## config.mk

```make
export PLATFORM = ihp-sg13g2
export DESIGN_NAME = ulx3s_pll_supervisor
export DESIGN_NICKNAME = d
export VERILOG_FILES = /design/src/rtl/ulx3s_pll_supervisor_pkg.sv /design/src/rtl/ulx3s_sync2.sv /design/src/rtl/ulx3s_pll_supervisor.sv
export SDC_FILE = /design/constraint.sdc
export NUM_CORES = 1
export LEC_CHECK = 0
export BUFFER_PORTS_ARGS = -buffer_cell sg13g2_buf_2
export CAP_MARGIN = 10
export CORE_UTILIZATION = 53
export DETAILED_ROUTE_END_ITERATION = 8
export HOLD_SLACK_MARGIN = 0.08
export PLACE_DENSITY_LB_ADDON = 0.08
export SETUP_SLACK_MARGIN = 0.05
export SLEW_MARGIN = 10
export SYNTH_ARGS = -nofsm -noshare
export SYNTH_HDL_FRONTEND = slang
export SYNTH_SLANG_ARGS = --single-unit
export TNS_END_PERCENT = 30
```

## constraint.sdc

```tcl
create_clock -name clkin -period 2.1 [get_ports clkin]
set_clock_uncertainty 0.05 [all_clocks]
set_input_delay 0.315 -clock clkin [delete_from_list [all_inputs] [get_ports clkin]]
set_output_delay 0.315 -clock clkin [all_outputs]
set_load 0.05 [all_outputs]
```

## src/rtl/ulx3s_pll_supervisor_pkg.sv

```systemverilog
// Shared types and helpers for the ULX3S PLL lock supervisor.
package ulx3s_pll_supervisor_pkg;

    // Sequencer states, also exported on the debug state port.
    typedef enum logic [2:0] {
        ST_PLL_RESET = 3'd0,
        ST_WAIT_LOCK = 3'd1,
        ST_FILTER    = 3'd2,
        ST_RELEASE   = 3'd3,
        ST_RUN       = 3'd4,
        ST_FAULT     = 3'd5
    } sup_state_e;

    // Competing events in one cycle; a lower encoding wins.
    // Order: force_relock, lock loss, timeout, then normal progression.
    typedef enum logic [1:0] {
        EV_FORCE     = 2'd0,
        EV_LOCK_LOSS = 2'd1,
        EV_TIMEOUT   = 2'd2,
        EV_NONE      = 2'd3
    } sup_event_e;

    // Ceiling log2 for elaboration-time sizing.
    function automatic int clog2(input int value);
        int result;
        result = 0;
        while ((1 << result) < value) begin
            result = result + 1;
        end
        return result;
    endfunction

    // Width of a counter that must hold 0..limit, never narrower than one bit.
    function automatic int cnt_width(input int limit);
        int w;
        w = clog2(limit + 1);
        return (w < 1) ? 1 : w;
    endfunction

    // Resolve simultaneous events into the single one that takes effect.
    function automatic sup_event_e pick_event(input logic force_req,
                                              input logic lock_loss,
                                              input logic timeout);
        if (force_req) begin
            return EV_FORCE;
        end
        if (lock_loss) begin
            return EV_LOCK_LOSS;
        end
        if (timeout) begin
            return EV_TIMEOUT;
        end
        return EV_NONE;
    endfunction

endpackage

```

## src/rtl/ulx3s_sync2.sv

```systemverilog
// Two-flop synchroniser for a single asynchronous level.
module ulx3s_sync2 (
    input  logic clk,
    input  logic rst_n,
    input  logic d,
    output logic q
);

    logic meta_q;
    logic sync_q;

    // Capture the asynchronous level, then re-time it once more.
    always_ff @(posedge clk or negedge rst_n) begin
        if (!rst_n) begin
            meta_q <= 1'b0;
            sync_q <= 1'b0;
        end else begin
            meta_q <= d;
            sync_q <= meta_q;
        end
    end

    assign q = sync_q;

endmodule

```

## src/rtl/ulx3s_pll_supervisor.sv

```systemverilog
// PLL lock supervisor and staggered reset sequencer on the 25 MHz board clock.
// Drives the PLL reset, filters LOCK, retries on timeout and releases the
// downstream resets one channel at a time once lock is stable.
module ulx3s_pll_supervisor
    import ulx3s_pll_supervisor_pkg::*;
#(
    parameter int CHANNELS      = 4,
    parameter int PLLRST_CYCLES = 16,
    parameter int LOCK_FILTER   = 1024,
    parameter int LOCK_TIMEOUT  = 1048576,
    parameter int STAGGER       = 256,
    parameter int MAX_RETRIES   = 3
) (
    input  logic                              clkin,
    input  logic                              resetn,
    input  logic                              locked,
    input  logic                              force_relock,
    output logic                              pll_rst,
    output logic [CHANNELS-1:0]               rst_n_out,
    output logic                              ready,
    output logic                              fault,
    output logic                              lock_lost,
    output logic [cnt_width(MAX_RETRIES)-1:0] retry_count,
    output sup_state_e                        state_dbg
);

    localparam int STG_LIMIT = STAGGER * CHANNELS;
    localparam int RST_W     = cnt_width(PLLRST_CYCLES);
    localparam int FLT_W     = cnt_width(LOCK_FILTER);
    localparam int TMO_W     = cnt_width(LOCK_TIMEOUT);
    localparam int STG_W     = cnt_width(STG_LIMIT);
    localparam int RTY_W     = cnt_width(MAX_RETRIES);

    localparam logic [RST_W-1:0] RST_LAST = RST_W'(PLLRST_CYCLES - 1);
    localparam logic [FLT_W-1:0] FLT_LAST = FLT_W'(LOCK_FILTER - 1);
    localparam logic [TMO_W-1:0] TMO_LAST = TMO_W'(LOCK_TIMEOUT - 1);
    localparam logic [TMO_W-1:0] TMO_MAX  = TMO_W'(LOCK_TIMEOUT);
    localparam logic [STG_W-1:0] STG_LAST = STG_W'(STG_LIMIT - 1);
    localparam logic [RTY_W-1:0] RTY_MAX  = RTY_W'(MAX_RETRIES);

    // force_relock is a level request rather than a handshake: every cycle it
    // is sampled high restarts the sequence, so holding it parks the block in
    // PLL_RESET with the PLL held in reset.

    logic                locked_s;
    sup_state_e          state_q, state_d;
    logic [RST_W-1:0]    rst_cnt_q, rst_cnt_d;
    logic [FLT_W-1:0]    flt_cnt_q, flt_cnt_d;
    logic [TMO_W-1:0]    tmo_cnt_q, tmo_cnt_d;
    logic [STG_W-1:0]    stg_cnt_q, stg_cnt_d;
    logic [RTY_W-1:0]    retry_q, retry_d;
    logic                pll_rst_q, pll_rst_d;
    logic [CHANNELS-1:0] rst_n_q, rst_n_d;
    logic                ready_q, ready_d;
    logic                fault_q, fault_d;
    logic                lock_lost_q, lock_lost_d;
    logic                lock_loss;
    logic                timeout_hit;
    logic [TMO_W-1:0]    tmo_inc;
    sup_event_e          ev;

    ulx3s_sync2 u_lock_sync (
        .clk   (clkin),
        .rst_n (resetn),
        .d     (locked),
        .q     (locked_s)
    );

    // Next-state, counter and registered-output computation.
    always_comb begin
        lock_loss   = ((state_q == ST_RELEASE) || (state_q == ST_RUN)) && !locked_s;
        timeout_hit = ((state_q == ST_WAIT_LOCK) || (state_q == ST_FILTER)) &&
                      (tmo_cnt_q >= TMO_LAST);
        tmo_inc     = (tmo_cnt_q == TMO_MAX) ? tmo_cnt_q : tmo_cnt_q + 1'b1;
        ev          = pick_event(force_relock, lock_loss, timeout_hit);

        state_d     = state_q;
        rst_cnt_d   = rst_cnt_q;
        flt_cnt_d   = flt_cnt_q;
        tmo_cnt_d   = tmo_cnt_q;
        stg_cnt_d   = stg_cnt_q;
        retry_d     = retry_q;
        lock_lost_d = 1'b0;

        case (ev)
            EV_FORCE: begin
                state_d   = ST_PLL_RESET;
                rst_cnt_d = '0;
                flt_cnt_d = '0;
                tmo_cnt_d = '0;
                stg_cnt_d = '0;
                retry_d   = '0;
            end
            EV_LOCK_LOSS: begin
                state_d     = ST_PLL_RESET;
                rst_cnt_d   = '0;
                flt_cnt_d   = '0;
                stg_cnt_d   = '0;
                lock_lost_d = 1'b1;
            end
            EV_TIMEOUT: begin
                flt_cnt_d = '0;
                if (retry_q < RTY_MAX) begin
                    retry_d   = retry_q + 1'b1;
                    state_d   = ST_PLL_RESET;
                    rst_cnt_d = '0;
                end else begin
                    state_d = ST_FAULT;
                end
            end
            default: begin
                case (state_q)
                    ST_PLL_RESET: begin
                        if (rst_cnt_q == RST_LAST) begin
                            state_d   = ST_WAIT_LOCK;
                            rst_cnt_d = '0;
                            tmo_cnt_d = '0;
                        end else begin
                            rst_cnt_d = rst_cnt_q + 1'b1;
                        end
                    end
                    ST_WAIT_LOCK: begin
                        tmo_cnt_d = tmo_inc;
                        if (locked_s) begin
                            state_d   = ST_FILTER;
                            flt_cnt_d = '0;
                        end
                    end
                    ST_FILTER: begin
                        // The timeout keeps running across filter restarts.
                        tmo_cnt_d = tmo_inc;
                        if (!locked_s) begin
                            state_d   = ST_WAIT_LOCK;
                            flt_cnt_d = '0;
                        end else if (flt_cnt_q == FLT_LAST) begin
                            state_d   = ST_RELEASE;
                            flt_cnt_d = '0;
                            stg_cnt_d = '0;
                        end else begin
                            flt_cnt_d = flt_cnt_q + 1'b1;
                        end
                    end
                    ST_RELEASE: begin
                        if (stg_cnt_q == STG_LAST) begin
                            state_d   = ST_RUN;
                            stg_cnt_d = '0;
                            retry_d   = '0;
                        end else begin
                            stg_cnt_d = stg_cnt_q + 1'b1;
                        end
                    end
                    ST_RUN: begin
                        state_d = ST_RUN;
                    end
                    ST_FAULT: begin
                        state_d = ST_FAULT;
                    end
                    default: begin
                        state_d   = ST_PLL_RESET;
                        rst_cnt_d = '0;
                    end
                endcase
            end
        endcase

        // Outputs follow the next state so they change on the same edge.
        pll_rst_d = (state_d == ST_PLL_RESET);
        ready_d   = (state_d == ST_RUN);
        fault_d   = (state_d == ST_FAULT);
        rst_n_d   = '0;
        if (state_d == ST_RUN) begin
            rst_n_d = '1;
        end else if (state_d == ST_RELEASE) begin
            for (int k = 0; k < CHANNELS; k++) begin
                rst_n_d[k] = (stg_cnt_d >= STG_W'(STAGGER * (k + 1)));
            end
        end
    end

    // Sequencer state, counters and registered outputs.
    always_ff @(posedge clkin or negedge resetn) begin
        if (!resetn) begin
            state_q     <= ST_PLL_RESET;
            rst_cnt_q   <= '0;
            flt_cnt_q   <= '0;
            tmo_cnt_q   <= '0;
            stg_cnt_q   <= '0;
            retry_q     <= '0;
            pll_rst_q   <= 1'b1;
            rst_n_q     <= '0;
            ready_q     <= 1'b0;
            fault_q     <= 1'b0;
            lock_lost_q <= 1'b0;
        end else begin
            state_q     <= state_d;
            rst_cnt_q   <= rst_cnt_d;
            flt_cnt_q   <= flt_cnt_d;
            tmo_cnt_q   <= tmo_cnt_d;
            stg_cnt_q   <= stg_cnt_d;
            retry_q     <= retry_d;
            pll_rst_q   <= pll_rst_d;
            rst_n_q     <= rst_n_d;
            ready_q     <= ready_d;
            fault_q     <= fault_d;
            lock_lost_q <= lock_lost_d;
        end
    end

    assign pll_rst     = pll_rst_q;
    assign rst_n_out   = rst_n_q;
    assign ready       = ready_q;
    assign fault       = fault_q;
    assign lock_lost   = lock_lost_q;
    assign retry_count = retry_q;
    assign state_dbg   = state_q;

endmodule

```

## Yosys cells after proc, flatten, opt, wreduce, memory -nomap -nowiden

Index checks and enable logic that the tools add are counted.

- Add/sub/neg operators: 5
- $lt $le $gt $ge: 6
- Reductions and logical operators: 21
- Bitwise logic cells: 2
- Muxes and demuxes: 45
- Eq/ne operators: 19

Operators by type and width:

| operator | number |
|---|---|
| one-hot mux 21 bit (2 select lines) | 2 |
| two-way mux 11 bit | 7 |
| one-hot mux 11 bit (2 select lines) | 3 |
| two-way mux 21 bit | 2 |
| adder 11 x 1 -> 11 bit, second input constant | 2 |
| == test 11 x 10 -> 1 bit, second input constant | 2 |
| greater-or-equal comparator 11 x 10 -> 1 bit, second input constant | 2 |
| adder 21 x 1 -> 21 bit, second input constant | 1 |
| == test 21 bit, second input constant | 1 |
| greater-or-equal comparator 21 x 20 -> 1 bit, second input constant | 1 |
| one-hot mux 5 bit (2 select lines) | 2 |
| two-way mux 2 bit | 9 |
| two-way mux 3 bit | 6 |
| one-hot mux 3 bit (6 select lines) | 1 |
| == test 3 bit, second input constant | 4 |
| nonzero test 3 bit | 4 |
| greater-or-equal comparator 11 bit, second input constant | 1 |
| greater-or-equal comparator 11 x 9 -> 1 bit, second input constant | 1 |
| two-way mux 5 bit | 2 |
| == test 3 x 2 -> 1 bit, second input constant | 3 |
| two-way mux 4 bit | 2 |
| AND reduction 4 bit | 2 |
| two-way mux 1 bit | 7 |
| logical NOT 3 bit | 2 |
| 22 further kinds | 29 |

- Flip-flop bits (word level): 63
- Output and inout port bits: 13

## Depth between registers and ports, before layout

- Depth after elaboration: 16
- Depth in mapped cells: 12
- Gate-level depth less buffers: 7

## By module

Synthesis repeated with hierarchy kept, for this count alone.

- Cells, all modules: 459
- Area total of the unflattened synthesis: 6852.1 um2

Modules (own cells, without submodules):

| module | instances | area an instance (um2) | cells an instance |
|---|---|---|---|
| ulx3s_pll_supervisor | 1 | 6754.1 | 457 |
| ulx3s_sync2 | 1 | 98.0 | 2 |

## Worst setup path after synthesis

No wires, ideal clock.

- Kind: flip-flop to flip-flop
- Start point: reg state_q[2], in the netlist state_dbg[2]
- End point: reg rst_n_q[0], in the netlist rst_n_out[0]
- Cell stages (with the launch flop): 12
- Path slack: 0.413 ns
- Required time: 1.922 ns
- Data arrival time: 1.508 ns
- Path through: dfrbpq_1 buf_8 nand3b_1 buf_2 o21ai_1 a21o_1 buf_2 a21oi_1 buf_2 nand2b_1 nand2b_1 o21ai_1

- Longest elaborated chain between the ends: 15

RTL lines:

| item | RTL line | RTL |
|---|---|---|
| start: declaration | ulx3s_pll_supervisor.sv:46 | `sup_state_e state_q, state_d;` |
| start signal: assignment | ulx3s_pll_supervisor.sv:195 | `state_q <= state_d;` |
| == test 3 x 1 -> 1 bit / == test 3 x 2 -> 1 bit (equally long branches) | ulx3s_pll_supervisor.sv:72, ulx3s_pll_supervisor.sv:112 |  |
| logical OR 1 bit | ulx3s_pll_supervisor.sv:72 | `timeout_hit = ((state_q == ST_WAIT_LOCK) \|\| (state_q == ST_FILTER)) &&` |
| logical AND 1 bit | ulx3s_pll_supervisor.sv:72 |  |
| two-way mux 1 bit (2 in a row) | ulx3s_pll_supervisor_pkg.sv:50 | `if (timeout) begin` |
| two-way mux 1 bit | ulx3s_pll_supervisor_pkg.sv:47 | `if (lock_loss) begin` |
| two-way mux 2 bit | ulx3s_pll_supervisor_pkg.sv:53 | `return EV_NONE;` |
| two-way mux 2 bit | ulx3s_pll_supervisor_pkg.sv:50 |  |
| two-way mux 2 bit | ulx3s_pll_supervisor_pkg.sv:47 |  |
| == test 2 x 1 -> 1 bit / logical NOT 2 bit (equally long branches) | ulx3s_pll_supervisor.sv:85 | `case (ev)` |
| OR reduction 2 bit (no source line) | -- |  |
| one-hot mux 11 bit (2 select lines) / one-hot mux 3 bit (2 select lines) (equally long branches) | ulx3s_pll_supervisor.sv:85 |  |
| greater-or-equal comparator 11 x 9 -> 1 bit / == test 3 x 2 -> 1 bit (equally long branches) | ulx3s_pll_supervisor.sv:175, ulx3s_pll_supervisor.sv:173 |  |
| two-way mux 4 bit | ulx3s_pll_supervisor.sv:173 | `end else if (state_d == ST_RELEASE) begin` |
| two-way mux 4 bit (*) | ulx3s_pll_supervisor.sv:171 | `if (state_d == ST_RUN) begin` |
| net rst_n_d[0] | ulx3s_pll_supervisor.sv:53 | `logic [CHANNELS-1:0] rst_n_q, rst_n_d;` |
| end signal: assignment | ulx3s_pll_supervisor.sv:202 | `rst_n_q <= rst_n_d;` |
| end: declaration | ulx3s_pll_supervisor.sv:53 |  |

Mark *: on every way through the listed nets, which the timed path passes. The rest lies on a longest branch. The select of a mux whose other input is x is not followed.
A chain may end at the register's enable or synchronous reset.

## Final worst setup path

- Start point: reg state_q[0], in the netlist state_dbg[0]
- End point: reg rst_n_q[2], in the netlist rst_n_out[2]

- Longest elaborated chain between the ends: 15

RTL lines:

| item | RTL line | RTL |
|---|---|---|
| == test 3 x 1 -> 1 bit / == test 3 x 2 -> 1 bit (equally long branches) | ulx3s_pll_supervisor.sv:72, ulx3s_pll_supervisor.sv:112 |  |
| logical OR 1 bit | ulx3s_pll_supervisor.sv:72 |  |
| logical AND 1 bit | ulx3s_pll_supervisor.sv:72 |  |
| two-way mux 1 bit (2 in a row) | ulx3s_pll_supervisor_pkg.sv:50 |  |
| two-way mux 1 bit | ulx3s_pll_supervisor_pkg.sv:47 |  |
| two-way mux 2 bit | ulx3s_pll_supervisor_pkg.sv:53 |  |
| two-way mux 2 bit | ulx3s_pll_supervisor_pkg.sv:50 |  |
| two-way mux 2 bit | ulx3s_pll_supervisor_pkg.sv:47 |  |
| == test 2 x 1 -> 1 bit / logical NOT 2 bit (equally long branches) | ulx3s_pll_supervisor.sv:85 |  |
| OR reduction 2 bit (no source line) | -- |  |
| one-hot mux 11 bit (2 select lines) (*) | ulx3s_pll_supervisor.sv:85 |  |
| net stg_cnt_d[9] | ulx3s_pll_supervisor.sv:50 | `logic [STG_W-1:0] stg_cnt_q, stg_cnt_d;` |
| greater-or-equal comparator 11 x 10 -> 1 bit (*) | ulx3s_pll_supervisor.sv:175 | `rst_n_d[k] = (stg_cnt_d >= STG_W'(STAGGER * (k + 1)));` |
| two-way mux 4 bit (*) | ulx3s_pll_supervisor.sv:173 |  |
| two-way mux 4 bit (*) | ulx3s_pll_supervisor.sv:171 |  |
| net rst_n_d[2] | ulx3s_pll_supervisor.sv:53 |  |

Marks and branches as above.

==> run summary <==
The worst path in the final design needs a cycle of 1.79 ns, including I/O delays and setup. Global-route wire length before repair: 16600 um. Across the run, the number of max-cap violations was 0.

The net count of the finished layout is 437. TritonCTS built the clock tree. Summed over all nets, wire length on Metal3 after detailed routing comes to 4240 um. The worst hold path begins at u_lock_sync.meta_q. The endpoint type of the worst setup path is a flip-flop.

The number of clock buffers added by TritonCTS is 17. The fraction of power spent switching nets came out at 14.1%. The post-synthesis mux area share is 0.295%, and the count of final setup violators is 0. The worst-case hold path end point was u_lock_sync.q.

The detailed router put a total of 5490 um of wire on Metal2. The CTS clock-pin slew for the worst setup and hold paths was 0.03 ns; the flip-flop and latch count after synthesis was 63. Tracing the worst setup path back leads to its startpoint at state_dbg[0]. Leading register cell type out of synthesis: sg13g2_dfrbpq_1. The count of cells along the worst register-to-register path was 9. The tools report the routed via count as 2838. The worst register-to-register path ends at rst_n_out[2]. In this run the worst hold path is classified as reg -> reg. For the number of distinct library cells after synthesis, the log shows 34.

The setup slack on the worst flop-to-flop path is 0.31 ns. In the final timing run, aggregate negative setup slack is 0 ns. Peak fanout along the critical path: 8. By area, the combinational part of the netlist is dominated by simple AND/OR/NAND/NOR gates. The final reports fail on fanout limit.

The period utilization is 85.0%, and the routed length on Metal4 is 194 um. Signed area change from the synthesized netlist to the final layout: 9.05%. The logs give 364 uW for the net switching power and 59.0% for the final cell utilization of the core. Clock tree synthesis selected as its root buffer the cell sg13g2_buf_4. The max-fanout violation count was 1. After synthesis, flip-flops and latches occupy 50.1% of the total area.

The longest clock path from root to sink contains 2 buffers. The power density over cell area is 384 mW/mm^2, and the post-synthesis xor/xnor area fraction is 2.36%. Maximum number of pins on one net before global-route repair: 17. The run gives 0 as the final-report max-slew violation count. For the pin with the worst max-slew slack, the measured transition is 0.346 ns.

The worst hold path stage count was 0. Global routing used 7.15% of the available tracks. Once the clock tree was built, the resizer swapped 0 gates to a different size.

During tapcell insertion the tool placed 0 well taps. After synthesis, the mean cell area works out to 16.0 sq um. Pin placement for this block handled 17 I/O pins.

The violation count after the first detailed-route iteration was 236; the average vias per placed instance was 6.57. The category of the critical setup timing path is reg -> reg. The port buffer count is 16.

The worst register-to-register path begins at state_dbg[0]. The floorplan step set the die height to 143 um. The via count of the first global-routing pass came out at 2800. In this run the horizontal extent of the chip is 143 um. For the total setup buffers inserted after CTS, the log shows 0. After technology mapping, the gate count stands at 385. For the final hold violation count, the log shows 0.

Once detail routing completed, the nets flagged for antenna violations numbered 0. The share of the synthesized area in compound gates (AO/OA/AOI/OAI) is 16.1%. At the end of routability-driven placement, the weighted congestion stood at 0.436.

The tools report the total half-perimeter wirelength after legalization and detailed placement as 7420 um. For this design, the sink count on the clock tree is 63. Combinational cells account for 1.8% of the total power. The wire length reported by the detailed router was 9930 um; the maximum clock frequency was 0.560 GHz. Measured against its own limit, the worst slew margin works out to 86.2%. The worst setup path is launched from a flip-flop.

The analysis attributes to cell leakage a power of 326 nW. The die covers 0.0204 sq mm. The initial antenna violation count is 0.

After detailed routing, the average wire length per cell comes to 23.0 um. Data on the critical path arrives at its endpoint at 1.94 ns. For the worst vdd rail ir drop, the log shows 0.00356 V. For this run, design rule violations remaining after detail routing come to 0.

The tightest hold margin is 0.144 ns. The internal portion of the total power is 2.21 mW. The share of synthesized cell area in and, or, nand and nor gates works out to 26.1%. The number of antenna diodes in the final layout is 0.

In this run, flip-flops and latches consume 63.3% of the power. The region available for standard cell placement spans 0.0114 sq mm. After global routing the overflow that remains totals 0.

The tools report the clock insertion delay at the later pin of the skew report as 0.33 ns. Setup repair after global routing left no endpoint under its margin. In this run the number of H-tree levels came out at 4.

The run finished, with violations left. For the number of nets produced by synthesis, the log shows 389. The run gives 1 as the warning count from the yosys run. The first TritonRoute pass finished after 4 iterations. The logs give 0.00616 sq mm for the cell area after technology mapping and 2.26 ns for the required arrival time at the worst endpoint. The placement row count is 28, and the share of post-route cells with drive strength above 1 is 9.49%. The clock network is responsible for 34.9% of the overall power. For this configuration, the core starts out at a cell density of 54.1%. The highest metal layer with signal wires was Metal5.
[repair_timing]
item	CTS	global route
hold buffers	1	0
endpoints found under the setup margin	0	0
hold endpoints to repair	1	0
[cell type report]
cell class / instances / area [sq um]
Clock buffer: 17 / 392
Fill cell: 597 / 4660
Clock inverter: 1 / 5.44
Timing Repair Buffer: 44 / 357
Multi-Input combinational cell: 286 / 2760
Sequential cell: 63 / 3090
Inverter: 21 / 114
[cells by family after synthesis]
group                  Yosys count
XOR/XNOR                        10
flip-flops                      63
multiplexers                     1
AO/OA/AOI/OAI                  102
buffers and inverters           36
AND/OR/NAND/NOR                173
[how the worst max path moves through the flow]
stage	end	depth (start not counted)
floorplan	rst_n_out[0]	11
global placement	rst_n_out[2]	9
detailed placement	rst_n_out[2]	7
CTS	rst_n_out[0]	9
global route	rst_n_out[1]	9
finish	rst_n_out[2]	9
[cell usage in the layout, fill, tap and decap left out, types with 4 or more instances in the layout]
cell             count
sg13g2_a21o_1        5
sg13g2_and3_1        5
sg13g2_nor4_1        8
sg13g2_xor2_1        7
sg13g2_or2_1         7
sg13g2_nand2b_1     20
sg13g2_nand3b_1      9
sg13g2_nand3_1      17
sg13g2_nor2b_1       4
sg13g2_a21oi_1      28
sg13g2_a221oi_1      4
sg13g2_nand4_1       9
sg13g2_and2_1        7
sg13g2_nand2_1      26
sg13g2_buf_8        16
sg13g2_buf_1        27
sg13g2_inv_1        22
sg13g2_nor3_1        8
sg13g2_dfrbpq_1     63
sg13g2_o21ai_1      59
sg13g2_and4_1        4
sg13g2_nor2_1       39
sg13g2_buf_2        16
[metal layers]
| layer | up-vias | GRT usage (%) |
|---|---|---|
| Metal5 | - | 0 |
| Metal4 | 2 | 0 |
| Metal3 | 55 | 10.9 |
| Metal2 | 1276 | 18.6 |
| Metal1 | 1505 | - |
[power groups by stage]
stage          clock (mW)  combinational [mW]  sequential [mW]
2_1_floorplan           0              0.0196             1.65
3_3_place_gp            0              0.0449             1.65
3_5_place_dp            0              0.0453             1.65
4_1_cts             0.922              0.0470             1.63
5_1_grt             0.974              0.0521             1.63
6_report            0.900              0.0462             1.63
[Yosys cell counts (2+ instances only)]
library cell     number  area (sq um)
sg13g2_a21o_1         5          63.5
sg13g2_a21oi_1       28           254
sg13g2_a21oi_2        3          43.5
sg13g2_a221oi_1       4          58.1
sg13g2_a22oi_1        2          21.7
sg13g2_and2_1         7          63.5
sg13g2_and3_1         5          63.5
sg13g2_and4_1         4          58.1
sg13g2_buf_1          4          29.0
sg13g2_buf_2          5          45.4
sg13g2_buf_4          2          29.0
sg13g2_buf_8          4          94.3
sg13g2_dfrbpq_1      63          3090
sg13g2_inv_1         21           114
sg13g2_nand2_1       26           189
sg13g2_nand2_2        2          21.8
sg13g2_nand2b_1      20           181
sg13g2_nand3_1       17           154
sg13g2_nand3b_1       9           114
sg13g2_nand4_1        9          98.0
sg13g2_nor2_1        39           283
sg13g2_nor2b_1        4          36.3
sg13g2_nor3_1         8          72.6
sg13g2_nor4_1         8          87.1
sg13g2_o21ai_1       59           535
sg13g2_or2_1          7          63.5
sg13g2_or3_1          3          38.1
sg13g2_or4_1          3          43.5
sg13g2_xnor2_1        3          43.5
sg13g2_xor2_1         7           102
[state kept, by name, summed over array words and instances (netlist names)]
| signal | count |
|---|---|
| rst_cnt_q | 5 |
| ready | 1 |
| stg_cnt_q | 11 |
| u_lock_sync.q | 1 |
| u_lock_sync.meta_q | 1 |
| pll_rst | 1 |
| tmo_cnt_q | 21 |
| fault | 1 |
| rst_n_out | 4 |
| lock_lost | 1 |
| flt_cnt_q | 11 |
| retry_count | 2 |
| state_dbg | 3 |
[critical path, stage by stage (launching register included)]
cell and delay, ns:
sg13g2_dfrbpq_1 0.23, sg13g2_buf_1 0.15, sg13g2_nand3b_1 0.13, sg13g2_buf_1 0.17
sg13g2_nor3_2 0.18, sg13g2_nand4_1 0.22, sg13g2_a22oi_1 0.12, sg13g2_o21ai_1 0.14
sg13g2_a221oi_1 0.22, sg13g2_a21oi_2 0.06
[per-stage QoR]
step | instance area, sq um | instances | power (mW) | worst slack (ns)
after floorplan | 6160 | 385 | 1.67 | 0.413
after global placement | 6300 | 413 | 1.69 | 0.282
after detailed placement | 6300 | 413 | 1.69 | 0.329
after CTS | 6720 | 432 | 2.60 | 0.311
after global routing | 6720 | 432 | 2.66 | 0.0906
final | 6720 | 432 | 2.58 | 0.314
No activity file was read; power rests on OpenSTA's default activity.
